==> src/rtl/pc_call_stack.sv <==
// pc_call_stack
//   Program counter plus hardware return-address stack. Consumes the
//   decoder's already-resolved control-flow strobes and produces the next
//   instruction-memory address. One action per enabled cycle, with priority
//   ret > cal > jmp > sequential increment.
//
// Ports
//   clk             : system clock, rising edge
//   rst             : synchronous reset, active high (overrides en/strobes)
//   en              : advance enable, 0 holds all state
//   jmp             : load pc from jmp_addr
//   cal             : push pc+1, then load pc from jmp_addr
//   ret             : pop top of stack into pc
//   jmp_addr        : jump/call target
//   pc              : registered current instruction address
//   stack_level     : number of valid entries, 0..STACK_DEPTH
//   stack_empty     : stack_level == 0
//   stack_full      : stack_level == STACK_DEPTH
//   stack_overflow  : sticky, call attempted while full
//   stack_underflow : sticky, return attempted while empty
module pc_call_stack #(
  parameter int unsigned PC_WIDTH    = 5,
  parameter int unsigned STACK_DEPTH = 8,
  parameter int unsigned SP_WIDTH    = 3
) (
  input  logic                clk,
  input  logic                rst,
  input  logic                en,
  input  logic                jmp,
  input  logic                cal,
  input  logic                ret,
  input  logic [PC_WIDTH-1:0] jmp_addr,
  output logic [PC_WIDTH-1:0] pc,
  output logic [SP_WIDTH:0]   stack_level,
  output logic                stack_empty,
  output logic                stack_full,
  output logic                stack_overflow,
  output logic                stack_underflow
);

  localparam logic [SP_WIDTH:0] FULL_LVL = (SP_WIDTH+1)'(STACK_DEPTH);

  logic [PC_WIDTH-1:0] pc_q, pc_d;
  logic [SP_WIDTH:0]   lvl_q, lvl_d;
  logic                ovf_q, ovf_d;
  logic                unf_q, unf_d;
  logic [PC_WIDTH-1:0] stack_q [STACK_DEPTH];

  logic [PC_WIDTH-1:0] pc_inc;
  logic [SP_WIDTH-1:0] top_idx;
  logic [SP_WIDTH-1:0] push_idx;
  logic                push_en;
  logic                empty, full;

  assign empty    = (lvl_q == '0);
  assign full     = (lvl_q == FULL_LVL);
  // Wraps modulo 2^PC_WIDTH, so a call at the last address pushes 0.
  assign pc_inc   = pc_q + PC_WIDTH'(1);
  // When full the low bits are zero, and the subtraction wraps to the last slot.
  assign top_idx  = lvl_q[SP_WIDTH-1:0] - SP_WIDTH'(1);
  // Only used when not full, so the level always fits in SP_WIDTH bits.
  assign push_idx = lvl_q[SP_WIDTH-1:0];

  always_comb begin
    pc_d    = pc_q;
    lvl_d   = lvl_q;
    ovf_d   = ovf_q;
    unf_d   = unf_q;
    push_en = 1'b0;
    if (en) begin
      if (ret) begin
        if (!empty) begin
          pc_d  = stack_q[top_idx];
          lvl_d = lvl_q - 1'b1;
        end else begin
          pc_d  = pc_inc;
          unf_d = 1'b1;
        end
      end else if (cal) begin
        pc_d = jmp_addr;
        if (!full) begin
          push_en = 1'b1;
          lvl_d   = lvl_q + 1'b1;
        end else begin
          ovf_d = 1'b1;
        end
      end else if (jmp) begin
        pc_d = jmp_addr;
      end else begin
        pc_d = pc_inc;
      end
    end
  end

  always_ff @(posedge clk) begin
    if (rst) begin
      pc_q  <= '0;
      lvl_q <= '0;
      ovf_q <= 1'b0;
      unf_q <= 1'b0;
      for (int unsigned i = 0; i < STACK_DEPTH; i++) begin
        stack_q[i] <= '0;
      end
    end else begin
      pc_q  <= pc_d;
      lvl_q <= lvl_d;
      ovf_q <= ovf_d;
      unf_q <= unf_d;
      if (push_en) begin
        stack_q[push_idx] <= pc_inc;
      end
    end
  end

  assign pc              = pc_q;
  assign stack_level     = lvl_q;
  assign stack_empty     = empty;
  assign stack_full      = full;
  assign stack_overflow  = ovf_q;
  assign stack_underflow = unf_q;

endmodule

==> config.mk <==
export PLATFORM = asap7
export DESIGN_NAME = pc_call_stack
export DESIGN_NICKNAME = d
export VERILOG_FILES = /design/src/rtl/pc_call_stack.sv
export SDC_FILE = /design/constraint.sdc
export NUM_CORES = 1
export LEC_CHECK = 0
export BUFFER_PORTS_ARGS = -buffer_cell BUFx4_ASAP7_75t_R
export CORE_ASPECT_RATIO = 0.9
export CORE_MARGIN = 1
export CORE_UTILIZATION = 50
export CORNER = BC
export CTS_CLUSTER_SIZE = 14
export DETAILED_ROUTE_END_ITERATION = 8
export PLACE_DENSITY = 0.69
export SLEW_MARGIN = 20
export SYNTH_ARGS = -nofsm -noshare
export SYNTH_HDL_FRONTEND = slang
export SYNTH_SLANG_ARGS = --single-unit
==> constraint.sdc <==
# times in ps, capacitances in fF
create_clock -name clk -period 200 [get_ports clk]
set_input_delay 40 -clock clk [delete_from_list [all_inputs] [get_ports clk]]
set_output_delay 40 -clock clk [all_outputs]
set_load 2 [all_outputs]
* Word-level counts from Yosys, hierarchy flattened
Memories as Yosys holds them, arrays and structs flattened.
Index checks and enable logic that the tools add are counted.
** Cells by class
- Add/sub/neg operators :: 4
- Muxes and demuxes :: 20
- Bitwise logic cells :: 1
- Reductions and logical operators :: 6
- Equal/unequal tests :: 3
** Operators with widths (count)
- $mux W5 :: 5
- $mux W4 :: 4
- $mux W1 :: 10
- $reduce_and A4 Y1 :: 2
- $add A5 B1 Y5 const B :: 1
- $reduce_or A5 Y1 :: 1
- $add A4 B1 Y4 const B :: 1
- $eq A4 B4 Y1 const B :: 1
- $logic_not A4 Y1 :: 1
- $ne A2 B2 Y1 const B :: 2
- $sub A4 B1 Y4 const B :: 1
- $mux W3 :: 1
- $reduce_and A3 Y1 :: 1
- $sub A3 B1 Y3 const B :: 1
- $reduce_bool A2 Y1 :: 1
- $not A1 Y1 :: 1
** Storage, ports and cells
- RAM bits :: 40
- Input bits :: 11
- Memories :: 1
- Register bits :: 11
- Word-level logic and storage cells :: 39
** Memory list
- stack_q :: words 8, bits a word 5, rd ports 1, clocked after memory_dff 0, wr ports 8, RTL line 47 : logic [PC_WIDTH-1:0] stack_q [STACK_DEPTH];

* Logic depth before layout (Yosys ltp)
Gate-level depths: netlist (run 1).
- Word-level depth :: 10
- Gate-level depth with buffers :: 7
- Gate-level depth less buffers :: 5

* Least setup slack after synthesis (run 1)
Ideal clock, no wire load.
- Path kind :: register to register
- From :: register lvl_q[0], in the netlist stack_level[0]
- To :: register lvl_q[0], in the netlist stack_level[0]
- Data arrival time :: 170.1 ps
- Library setup time :: 15.0 ps
- Stages on the path, launching flop included :: 7
- Buffers on the path :: 1
- Data required time :: 185.0 ps
- Setup slack :: 14.9 ps
- Cell sequence :: DFFHQNx1 -> BUFx3 -> AND3x1 -> AOI211x1 -> OA21x2 -> XNOR2x2 -> AND2x2
** Between the ends
- Longest elaborated chain between the ends :: 4
- Elaborated cells between the ends (all ways) :: 11
** Ends and longest elaborated chain
- start: declaration :: RTL line 44 : logic [SP_WIDTH:0] lvl_q, lvl_d;
- start signal: assignment :: RTL line 106 : lvl_q <= lvl_d;
- $add A4 B1 Y4 :: RTL line 83 : lvl_d = lvl_q + 1'b1;
- $mux W4 :: RTL line 81 : if (!full) begin
- $mux W4 :: RTL line 79 : end else if (cal) begin
- $mux W4 :: RTL line 71 : if (ret) begin
Parallel ways exist; a longest one is shown, timed or not. The select of a mux whose other input is x is not followed.
A chain may end at the register's enable or synchronous reset.

* Worst setup path after layout (run 1)
- From :: register lvl_q[0], in the netlist stack_level[0]
- To :: register pc_q[4], in the netlist pc[4]
** Between the ends
- Longest elaborated chain between the ends :: 4
- Elaborated cells between the ends (all ways) :: 5
** Ends and longest elaborated chain
- $sub A3 B1 Y3 :: RTL line 60 : assign top_idx = lvl_q[SP_WIDTH-1:0] - SP_WIDTH'(1);
- $mem_v2 Z8 W5
- $mux W5 (*) :: RTL line 72 : if (!empty) begin
- $mux W5 (*) :: RTL line 71
- end signal: assignment :: RTL line 105 : pc_q <= pc_d;
- end: declaration :: RTL line 43 : logic [PC_WIDTH-1:0] pc_q, pc_d;
Mark *: on every way between the ends. The rest lies on a longest branch, timed or not.

==> impl_metrics.toml, run 1 <==
[outcome]
status = "finished clean"

[power]
comb_power_share = 0.324
ir_drop_uv = 4380
power.share.clock = 0.211
swShare = 0.318
powerDensity_mw_per_mm2 = 18300
switchingPower_w = 0.000283
totalPowerFinal_w = 0.000889
seqPwrFrac = 0.465
p_leak_nw = 33.9
internal_power_w = 0.000606

[synthesis]
syn_inst = 321
ys_ff_latch = 51
syn-cell-area_sq_um = 41.7
synth_area_leader_cell = "DFFHQNx1"
ys_types = 31
syn-num-nets = 332
seq_area_frac_synth = 0.357
synth_top_area_share = 0.357
yosys_warnings = 1
synth.area.top_cells = "DFFHQNx1, OA21x2, AO21x1"
avgSynthCellArea_sq_um = 0.130

[floorplanning]
coreArea_sq_um = 80.0
start_util = 0.521
die_h_microns = 10.7
dieArea_sq_um = 124
num_rows = 31
die_x_microns = 11.6
ios = 24

[placement]
numPortBuffers = 23
placed_cell_area_sq_um = 45.8
gp_congestion = 0.583
pre_cts_slack_ps = 10.8
dp_hpwl_microns = 594

[worst_setup_path]
arrival_ps = 233
crit_type = "flop to flop"
path_max_fanout = 23
start_kind = "flop"
rr_worst_depth = 7
regToRegSetupSlack_ps = 2
cp.required_ps = 235
endpoint_kind = "flop"

[routing]
drtPass1Iterations = 3
drc = 0
routed_wl_microns = 863
ant_nets = 0
initialDrtViolationCount = 53
routed_via_density = 7.19
num_vias = 3064
wl_per_cell_microns = 2.03

[clocking]
cts_tree = "done"
clk_pin_slew_worst_paths_ps = 35
cts-htree-levels = 2
clkLatencyLatePin_ps = 43
hold_buffers = 0
cts_buffers = 5
clk_path_buf_depth = 2
clock-sinks = 51
ctsRootBufferMaster = "BUFx2"

[global_routing]
grt_pass1_vias = 2672
grt_pass1_wl_microns = 1330
grt_max_degree = 39
track_usage = 0.0839
grt-ovfl-total = 0

[timing]
skew_ps = 4.08
finalCritPeriodShare = 0.992
slew_violations = 0
holdWs_ps = 21.5
tns_ps = 0
final_hold_viol_count = 0
worst_slack_ps = 1.53
tightest_slew_ps = 128
setup_viol_count_final = 0
max_slew_margin = 0.599
fmax_mhz = 5040
layout_min_cycle_time_ps = 198

[worst_hold_path]
worstHoldPathCells = 3
hold_class = "primary input to flop"

[layout]
layout_commonest_cell = "DFFHQNx1"
antenna_cells = 0
areaGrowthSynthToFinish_pct = 16.3
fin_area_sq_um = 48.5
final_nets = 374
num-fill-cells = 430
final_cell_mix = "DFFHQNx1, OA21x2, AO21x1, BUFx3, INVx1"
drive_gt1_frac = 0.437

[job]
maxCapViolCount = 0
-- sequential cells by signal (all words and copies together) (netlist names) --
name,flops
pc,5
stack_q,40
stack_overflow,1
stack_level,4
stack_underflow,1
-- per-layer routing --
layer	up-vias	track usage	part of all wire	wire length, microns
M1	1207	-	-	-
M4	15	0.0219	0.080	69
M5	0	0.0123	0.013	11
M2	1702	0.200	0.41	350
M7	-	0	0	0
M6	0	0	0	0
M3	140	0.171	0.50	433
-- power groups by stage --
stage | Sequential, W | Combinational [W] | Clock (W)
detailed placement | 0.000430 | 0.000248 | 0
global placement | 0.000429 | 0.000248 | 0
finish | 0.000413 | 0.000288 | 0.000188
global route | 0.000414 | 0.000297 | 0.000198
CTS | 0.000412 | 0.000267 | 0.000188
floorplan | 0.000425 | 0.000200 | 0
-- metrics by stage --
| stage | cells | util |
|---|---|---|
| floorplan | 321 | - |
| global placement | 403 | 0.572 |
| detailed placement | 403 | 0.572 |
| CTS | 419 | 0.593 |
| global route | 426 | 0.606 |
| finish | 426 | 0.606 |
-- synth_stat cells, drive strengths merged --
cell type / number
OAI22: 1
AO32: 3
NOR2: 6
AOI211: 4
NAND2: 20
AO21: 32
XNOR2: 6
OA22: 2
AND2: 8
OA211: 23
AND3: 4
AND4: 7
OR3: 5
DFFHQN: 51
NOR3: 15
AOI21: 3
OR4: 5
AO221: 2
INV: 31
XOR2: 1
OAI21: 24
BUF: 27
OA21: 35
OR2: 5
AO22: 1
-- worst max-delay path, stage by stage, from the launching register on --
cell and delay (ps):
DFFHQNx2 60, BUFx6f 20, BUFx12f 15, NAND2x1 13, OA211x2 22, OA211x2 19
AO221x1 20, OA21x2 16
-- layout make-up --
| class | instances | area, sq um | share of cell area |
|---|---|---|---|
| timing repair buffer | 62 | 6.34 | 0.131 |
| sequential | 51 | 14.9 | 0.308 |
| tap | 62 | 1.81 | 0.0373 |
| multi-input combinational | 212 | 23.3 | 0.481 |
| clock buffer | 7 | 0.554 | 0.0114 |
| inverter | 31 | 1.41 | 0.0292 |
| clock inverter | 1 | 0.102 | 0.00211 |
-- logic make-up after synthesis --
kind of cell / count (synthesis) / share of synthesized area
AOI/OAI and AO/OA: 130 / 0.339
xor gates and xnor gates: 7 / 0.0269
buffers and inverters: 58 / 0.0878
DFF: 51 / 0.357
and+or+nand+nor: 75 / 0.190
-- worst paths after layout --
kind                                                  start                           to
worst max-delay path            stack_level[0]$_SDFFE_PP0P_           pc[4]$_SDFFE_PP0P_
worst min-delay path                                    rst  stack_q[0][0]$_SDFFCE_PN0P_
worst max register to register  stack_level[0]$_SDFFE_PP0P_           pc[4]$_SDFFE_PP0P_
worst min register to register  stack_overflow$_SDFFE_PP0P_  stack_overflow$_SDFFE_PP0P_
-- what timing repair did --
| item | in CTS | in global routing |
|---|---|---|
| pin swaps | 1 | 1 |
| endpoints found under the setup margin | 5 | 5 |
| setup buffers | 9 | 6 |
| gates cloned | 0 | 1 |
| resized for setup | 8 | 8 |
No activity file was read; power rests on OpenSTA's default activity.
==> inputs of run 2 (changes only) <==
- SETUP_SLACK_MARGIN: not set -> 5.0
==> run 2 against run 1 <==
  * Largest cell class unchanged
  * Setup slack improved by 0.81 ps
  * Die area did not move
  * First-iteration DRC count rose by 1.9%
  * Clock-buffer cell count did not move
  * Wire length fell by 1.6%
  * Sequential share of layout area barely moved
  * Power rose by 0.22%
  * Non-clock buffer count fell by 2
  * Via count rose by 0.26%
  * Flip-flop and latch count did not move
  * Design area barely moved
  * Core utilization fell by 0.055 points
  * Critical path type is now flop to output pin
==> impl_metrics.toml, run 2 (synthesized netlist as in run 1, its figures left out) <==
[outcome]
status = "finished clean"

[layout]
largest_register_ffs = 40
fin_cells = 424
drive_gt1_frac = 0.442
layout_commonest_cell = "DFFHQNx1"
num-fill-cells = 434
antenna_cells = 0
regMostFlops = "stack_q"
final_nets = 372
fin_area_sq_um = 48.4
final_cell_mix = "DFFHQNx1, OA21x2, AO21x1, BUFx3, INVx1"
areaGrowthSynthToFinish_pct = 16.2

[power]
powerDensity_mw_per_mm2 = 18400
ir_drop_uv = 4290
p_leak_nw = 33.7

[timing]
tightest_slew_ps = 132
finalCritPeriodShare = 0.988
skew_ps = 4.35
setup_viol_count_final = 0
fmax_mhz = 5060
tns_ps = 0
final_hold_viol_count = 0
layout_min_cycle_time_ps = 198
worst_slack_ps = 2.35
max_slew_margin = 0.587
slew_violations = 0
holdWs_ps = 20.4
rsz0062_at_grt = "true"

[job]
maxCapViolCount = 0

[routing]
routed_via_density = 7.25
ant_nets = 0
drtPass1Iterations = 4
routed_wl_microns = 849
drc = 0
initialDrtViolationCount = 54
wl_per_cell_microns = 2.00
num_vias = 3072

[clocking]
cts_tree = "done"
clock-sinks = 51
hold_buffers = 0
clk_pin_slew_worst_paths_ps = 36
cts_buffers = 5
clkLatencyLatePin_ps = 43
cts-htree-levels = 2
clk_path_buf_depth = 2
ctsRootBufferMaster = "BUFx2"

[global_routing]
grt-ovfl-total = 0
track_usage = 0.0839
grt_pass1_vias = 2700
grt_pass1_wl_microns = 1330
grt_max_degree = 39

[floorplanning]
die_x_microns = 11.6
start_util = 0.521
num_rows = 31
coreArea_sq_um = 80.0
dieArea_sq_um = 124
die_h_microns = 10.7
ios = 24

[worst_setup_path]
endpoint_kind = "output pin"
arrival_ps = 158
cp.required_ps = 160
path_max_fanout = 24
crit_type = "flop to output pin"
start_kind = "flop"

[placement]
gp_congestion = 0.583
placed_cells = 403
placed_cell_area_sq_um = 45.8
pre_cts_slack_ps = 10.8
numPortBuffers = 23
dp_hpwl_microns = 594

[worst_hold_path]
hold_class = "primary input to flop"
-- run 2: area by class of cell --
class,count,area (sq um),share of cell area
clock inverters,1,0.102,0.00211
multi-input cells,212,23.3,0.482
flip-flops and latches,51,14.9,0.308
well taps,62,1.81,0.0373
inverters,31,1.50,0.0310
repair buffers,60,6.20,0.128
clock buffers,7,0.554,0.0114
-- run 2: path summary, 6_finish.rpt --
path	from	end	slack, ps	depth (start not counted)
max	stack_level[0]$_SDFFE_PP0P_	stack_level[0]	2	3
max reg2reg	stack_level[0]$_SDFFE_PP0P_	pc[4]$_SDFFE_PP0P_	4	7
min	rst	stack_q[0][0]$_SDFFCE_PN0P_	20	3
min reg2reg	stack_overflow$_SDFFE_PP0P_	stack_overflow$_SDFFE_PP0P_	46	2
-- run 2: timing repair --
| item | CTS | global route |
|---|---|---|
| hold endpoints to repair | 0 | 0 |
| resized for setup | 19 | 7 |
| setup buffers | 10 | 3 |
| gates cloned | 0 | 0 |
| pin swaps | 1 | 1 |
| endpoints found under the setup margin | 5 | 10 |
-- run 2: per-stage QoR --
| step | total power, W | utilization |
|---|---|---|
| floorplan | 0.000625 | - |
| global placement | 0.000677 | 0.572 |
| detailed placement | 0.000678 | 0.572 |
| CTS | 0.000884 | 0.600 |
| global route | 0.000911 | 0.605 |
| finish | 0.000891 | 0.605 |
-- run 2: per-layer routing --
metal / vias to the layer above / wire [microns] / global-route usage
M1: 1203 / - / -
M2: 1705 / 345 / 0.197
M3: 147 / 419 / 0.171
M4: 17 / 68 / 0.0219
M5: 0 / 16 / 0.0157
M6: 0 / 0 / 0
M7: - / 0 / 0
-- run 2: critical path, stage by stage, from the launching register on --
cell and delay, ps:
DFFHQNx2 57, BUFx12f 21, INVx6 11, BUFx4 20
-- run 2: report_power, final --
group / internal [W] / total, W / switching (W) / leakage (nW)
sequential: 0.000403 / 0.000413 / 0.00000999 / 8.56
combinational: 0.000148 / 0.000291 / 0.000143 / 24.7
clock: 0.0000576 / 0.000188 / 0.000130 / 0.429
==> inputs of run 3 (changes only) <==
- ABC_AREA: not set -> 1
==> run 3 against run 2 <==
  * Design area up 0.42%
  * Sequential power shrank 1%
  * Flip-flop and latch count did not move
  * Wire length grew 5.4%
  * Critical endpoint is now stack_empty
  * Sequential share of layout area is 0.22 points lower
==> impl_metrics.toml, run 3 <==
[layout]
final_nets = 377
antenna_cells = 0
final_cell_mix = "DFFHQNx1, INVx1, NAND2x1"
drive_gt1_frac = 0.313
layout_commonest_cell = "DFFHQNx1"
regMostFlops = "stack_q"
fin_cells = 429
areaGrowthSynthToFinish_pct = 15.9
postLayoutCoreUtil = 0.604
largest_register_ffs = 40

[global_routing]
grt-ovfl-total = 0
grt_pass1_wl_microns = 1410
grt_max_degree = 17
grt_pass1_vias = 2702
track_usage = 0.0914

[floorplanning]
dieArea_sq_um = 125
num_rows = 31
die_h_microns = 10.7
ios = 24
die_x_microns = 11.7
coreArea_sq_um = 80.5
start_util = 0.522

[timing]
skew_ps = 6.31
setup_viol_count_final = 0
fmax_mhz = 5000
max_slew_margin = 0.807
slew_violations = 0
worst_slack_ps = 0.0438
finalCritPeriodShare = 1.00
layout_min_cycle_time_ps = 200
final_hold_viol_count = 0
tightest_slew_ps = 61.7
rsz0062_at_grt = "true"

[outcome]
status = "finished clean"

[power]
ir_drop_uv = 4740
p_leak_nw = 30.9
totalPowerFinal_w = 0.000919
powerDensity_mw_per_mm2 = 18900

[placement]
pre_cts_slack_ps = 9.63
numPortBuffers = 23
dp_hpwl_microns = 694
placed_cells = 407
gp_congestion = 0.585

[synthesis]
synth.area.top_cells = "DFFHQNx1, OAI22x1, NAND2x1"
syn-num-nets = 328
synthArstFlopShare = 0
syn-cell-area_sq_um = 42.0
synth.top_cells.by_count = "DFFHQNx1, INVx1, NAND2x1"
ys_types = 29
yosys_warnings = 1
synth_top_area_share = 0.354
seq_area_frac_synth = 0.354
avgSynthCellArea_sq_um = 0.132
yosysMostFrequentCell = "DFFHQNx1"
synth_area_leader_cell = "DFFHQNx1"
ys_ff_latch = 51
syn_inst = 317
ys.flop_type = "DFFHQNx1"

[routing]
m3_length_microns = 416
initialDrtViolationCount = 53
maxUsedRoutingLayer = "M5"
wl_m2_microns = 379
wl_per_cell_microns = 2.09
routed_wl_microns = 895
num_vias = 2929
drtPass1Iterations = 4
routed_via_density = 6.83
drc = 0
dr_wl_m4_microns = 75
ant_nets = 0

[worst_setup_path]
path_max_fanout = 3
cpLargestDelayFamily = "flip-flops"
crit_type = "flop to output pin"
worstPathCellList = "NAND2x2 > NOR2x2 > NAND2x2 > INVx4 > BUFx6f"
start_kind = "flop"
cp.required_ps = 160
crit_path_max_incr_delay_ps = 49
cp.buffers_inverters = 2
arrival_ps = 160
crit_path_frequent_cell = "NAND2x2"
cpMaxStageDelayCell = "DFFHQNx1"
endpoint_kind = "output pin"

[worst_hold_path]
hold_class = "primary input to flop"

[clocking]
ctsRootBufferMaster = "BUFx2"
clk_pin_slew_worst_paths_ps = 39
cts_buffers = 5
clk_path_buf_depth = 2
cts-htree-levels = 2
clkLatencyLatePin_ps = 45
clock-sinks = 51
cts_tree = "done"
hold_buffers = 0

[job]
maxCapViolCount = 0
-- run 3: cell count changes after synthesis, moves of 7 or more --
cell,change
NAND2x2,+14
OA21x2,-27
NAND2x1,+19
NOR2x1,+9
AND3x1,+7
BUFx2,-16
OAI22x1,+30
AO21x1,-19
INVx1,+11
NOR3x1,-15
AOI21x1,+11
XOR2x2,+7
OA211x2,-23
-- run 3: repair_timing --
item / CTS / global route
setup endpoints to repair: 2 / 13
setup buffers: 6 / 9
gates resized for setup: 8 / 2
pin swaps: 6 / 9
-- run 3: final timing paths --
kind	startpoint	to	slack [ps]	cells past startpoint
max	stack_level[1]$_SDFFE_PP0P_	stack_empty	0.04	5
min	rst	pc[0]$_SDFFE_PP0P_	9	2
max reg2reg	stack_level[1]$_SDFFE_PP0P_	stack_level[1]$_SDFFE_PP0P_	8	9
min reg2reg	stack_q[4][2]$_SDFFCE_PN0P_	stack_q[4][2]$_SDFFCE_PN0P_	36	1
-- run 3: kinds of logic after synthesis --
family                    count (synthesis)  synth area share
buffers and inverters                    60            0.0810
xor gates and xnor gates                  8            0.0306
AOI/OAI and AO/OA                       104             0.303
and+or+nand+nor                          94             0.231
DFF                                      51             0.354
-- run 3: where the power goes --
part           internal [W]  leakage, nW  switching, W
clock             0.0000767        0.576      0.000136
sequential         0.000399         8.43     0.0000100
combinational      0.000113         21.9      0.000183
total              0.000589         30.9      0.000330
-- run 3: per-stage QoR --
step	hold WS, ps	instance area [sq um]	TNS [ps]
6_report	8.85	48.6	0
3_3_place_gp	34.3	46.5	0
4_1_cts	8.48	47.9	-0.610
3_5_place_dp	34.4	46.5	0
2_1_floorplan	33.4	42.0	0
5_1_grt	7.64	48.6	-8.66
-- run 3: cell type report --
cell class              instances  area, sq um
repair buffers                 51         4.94
flip-flops and latches         51         14.9
well taps                      62         1.81
multi-input cells             206         23.7
fillers                       444         31.8
clock inverters                 2        0.175
clock buffers                   6        0.598
inverters                      51         2.52
-- run 3: metal layers --
metal | track usage | up-vias
M6 | 0 | 0
M7 | 0 | -
M1 | - | 1149
M4 | 0.0225 | 30
M3 | 0.172 | 146
M2 | 0.228 | 1604
M5 | 0.0226 | 0
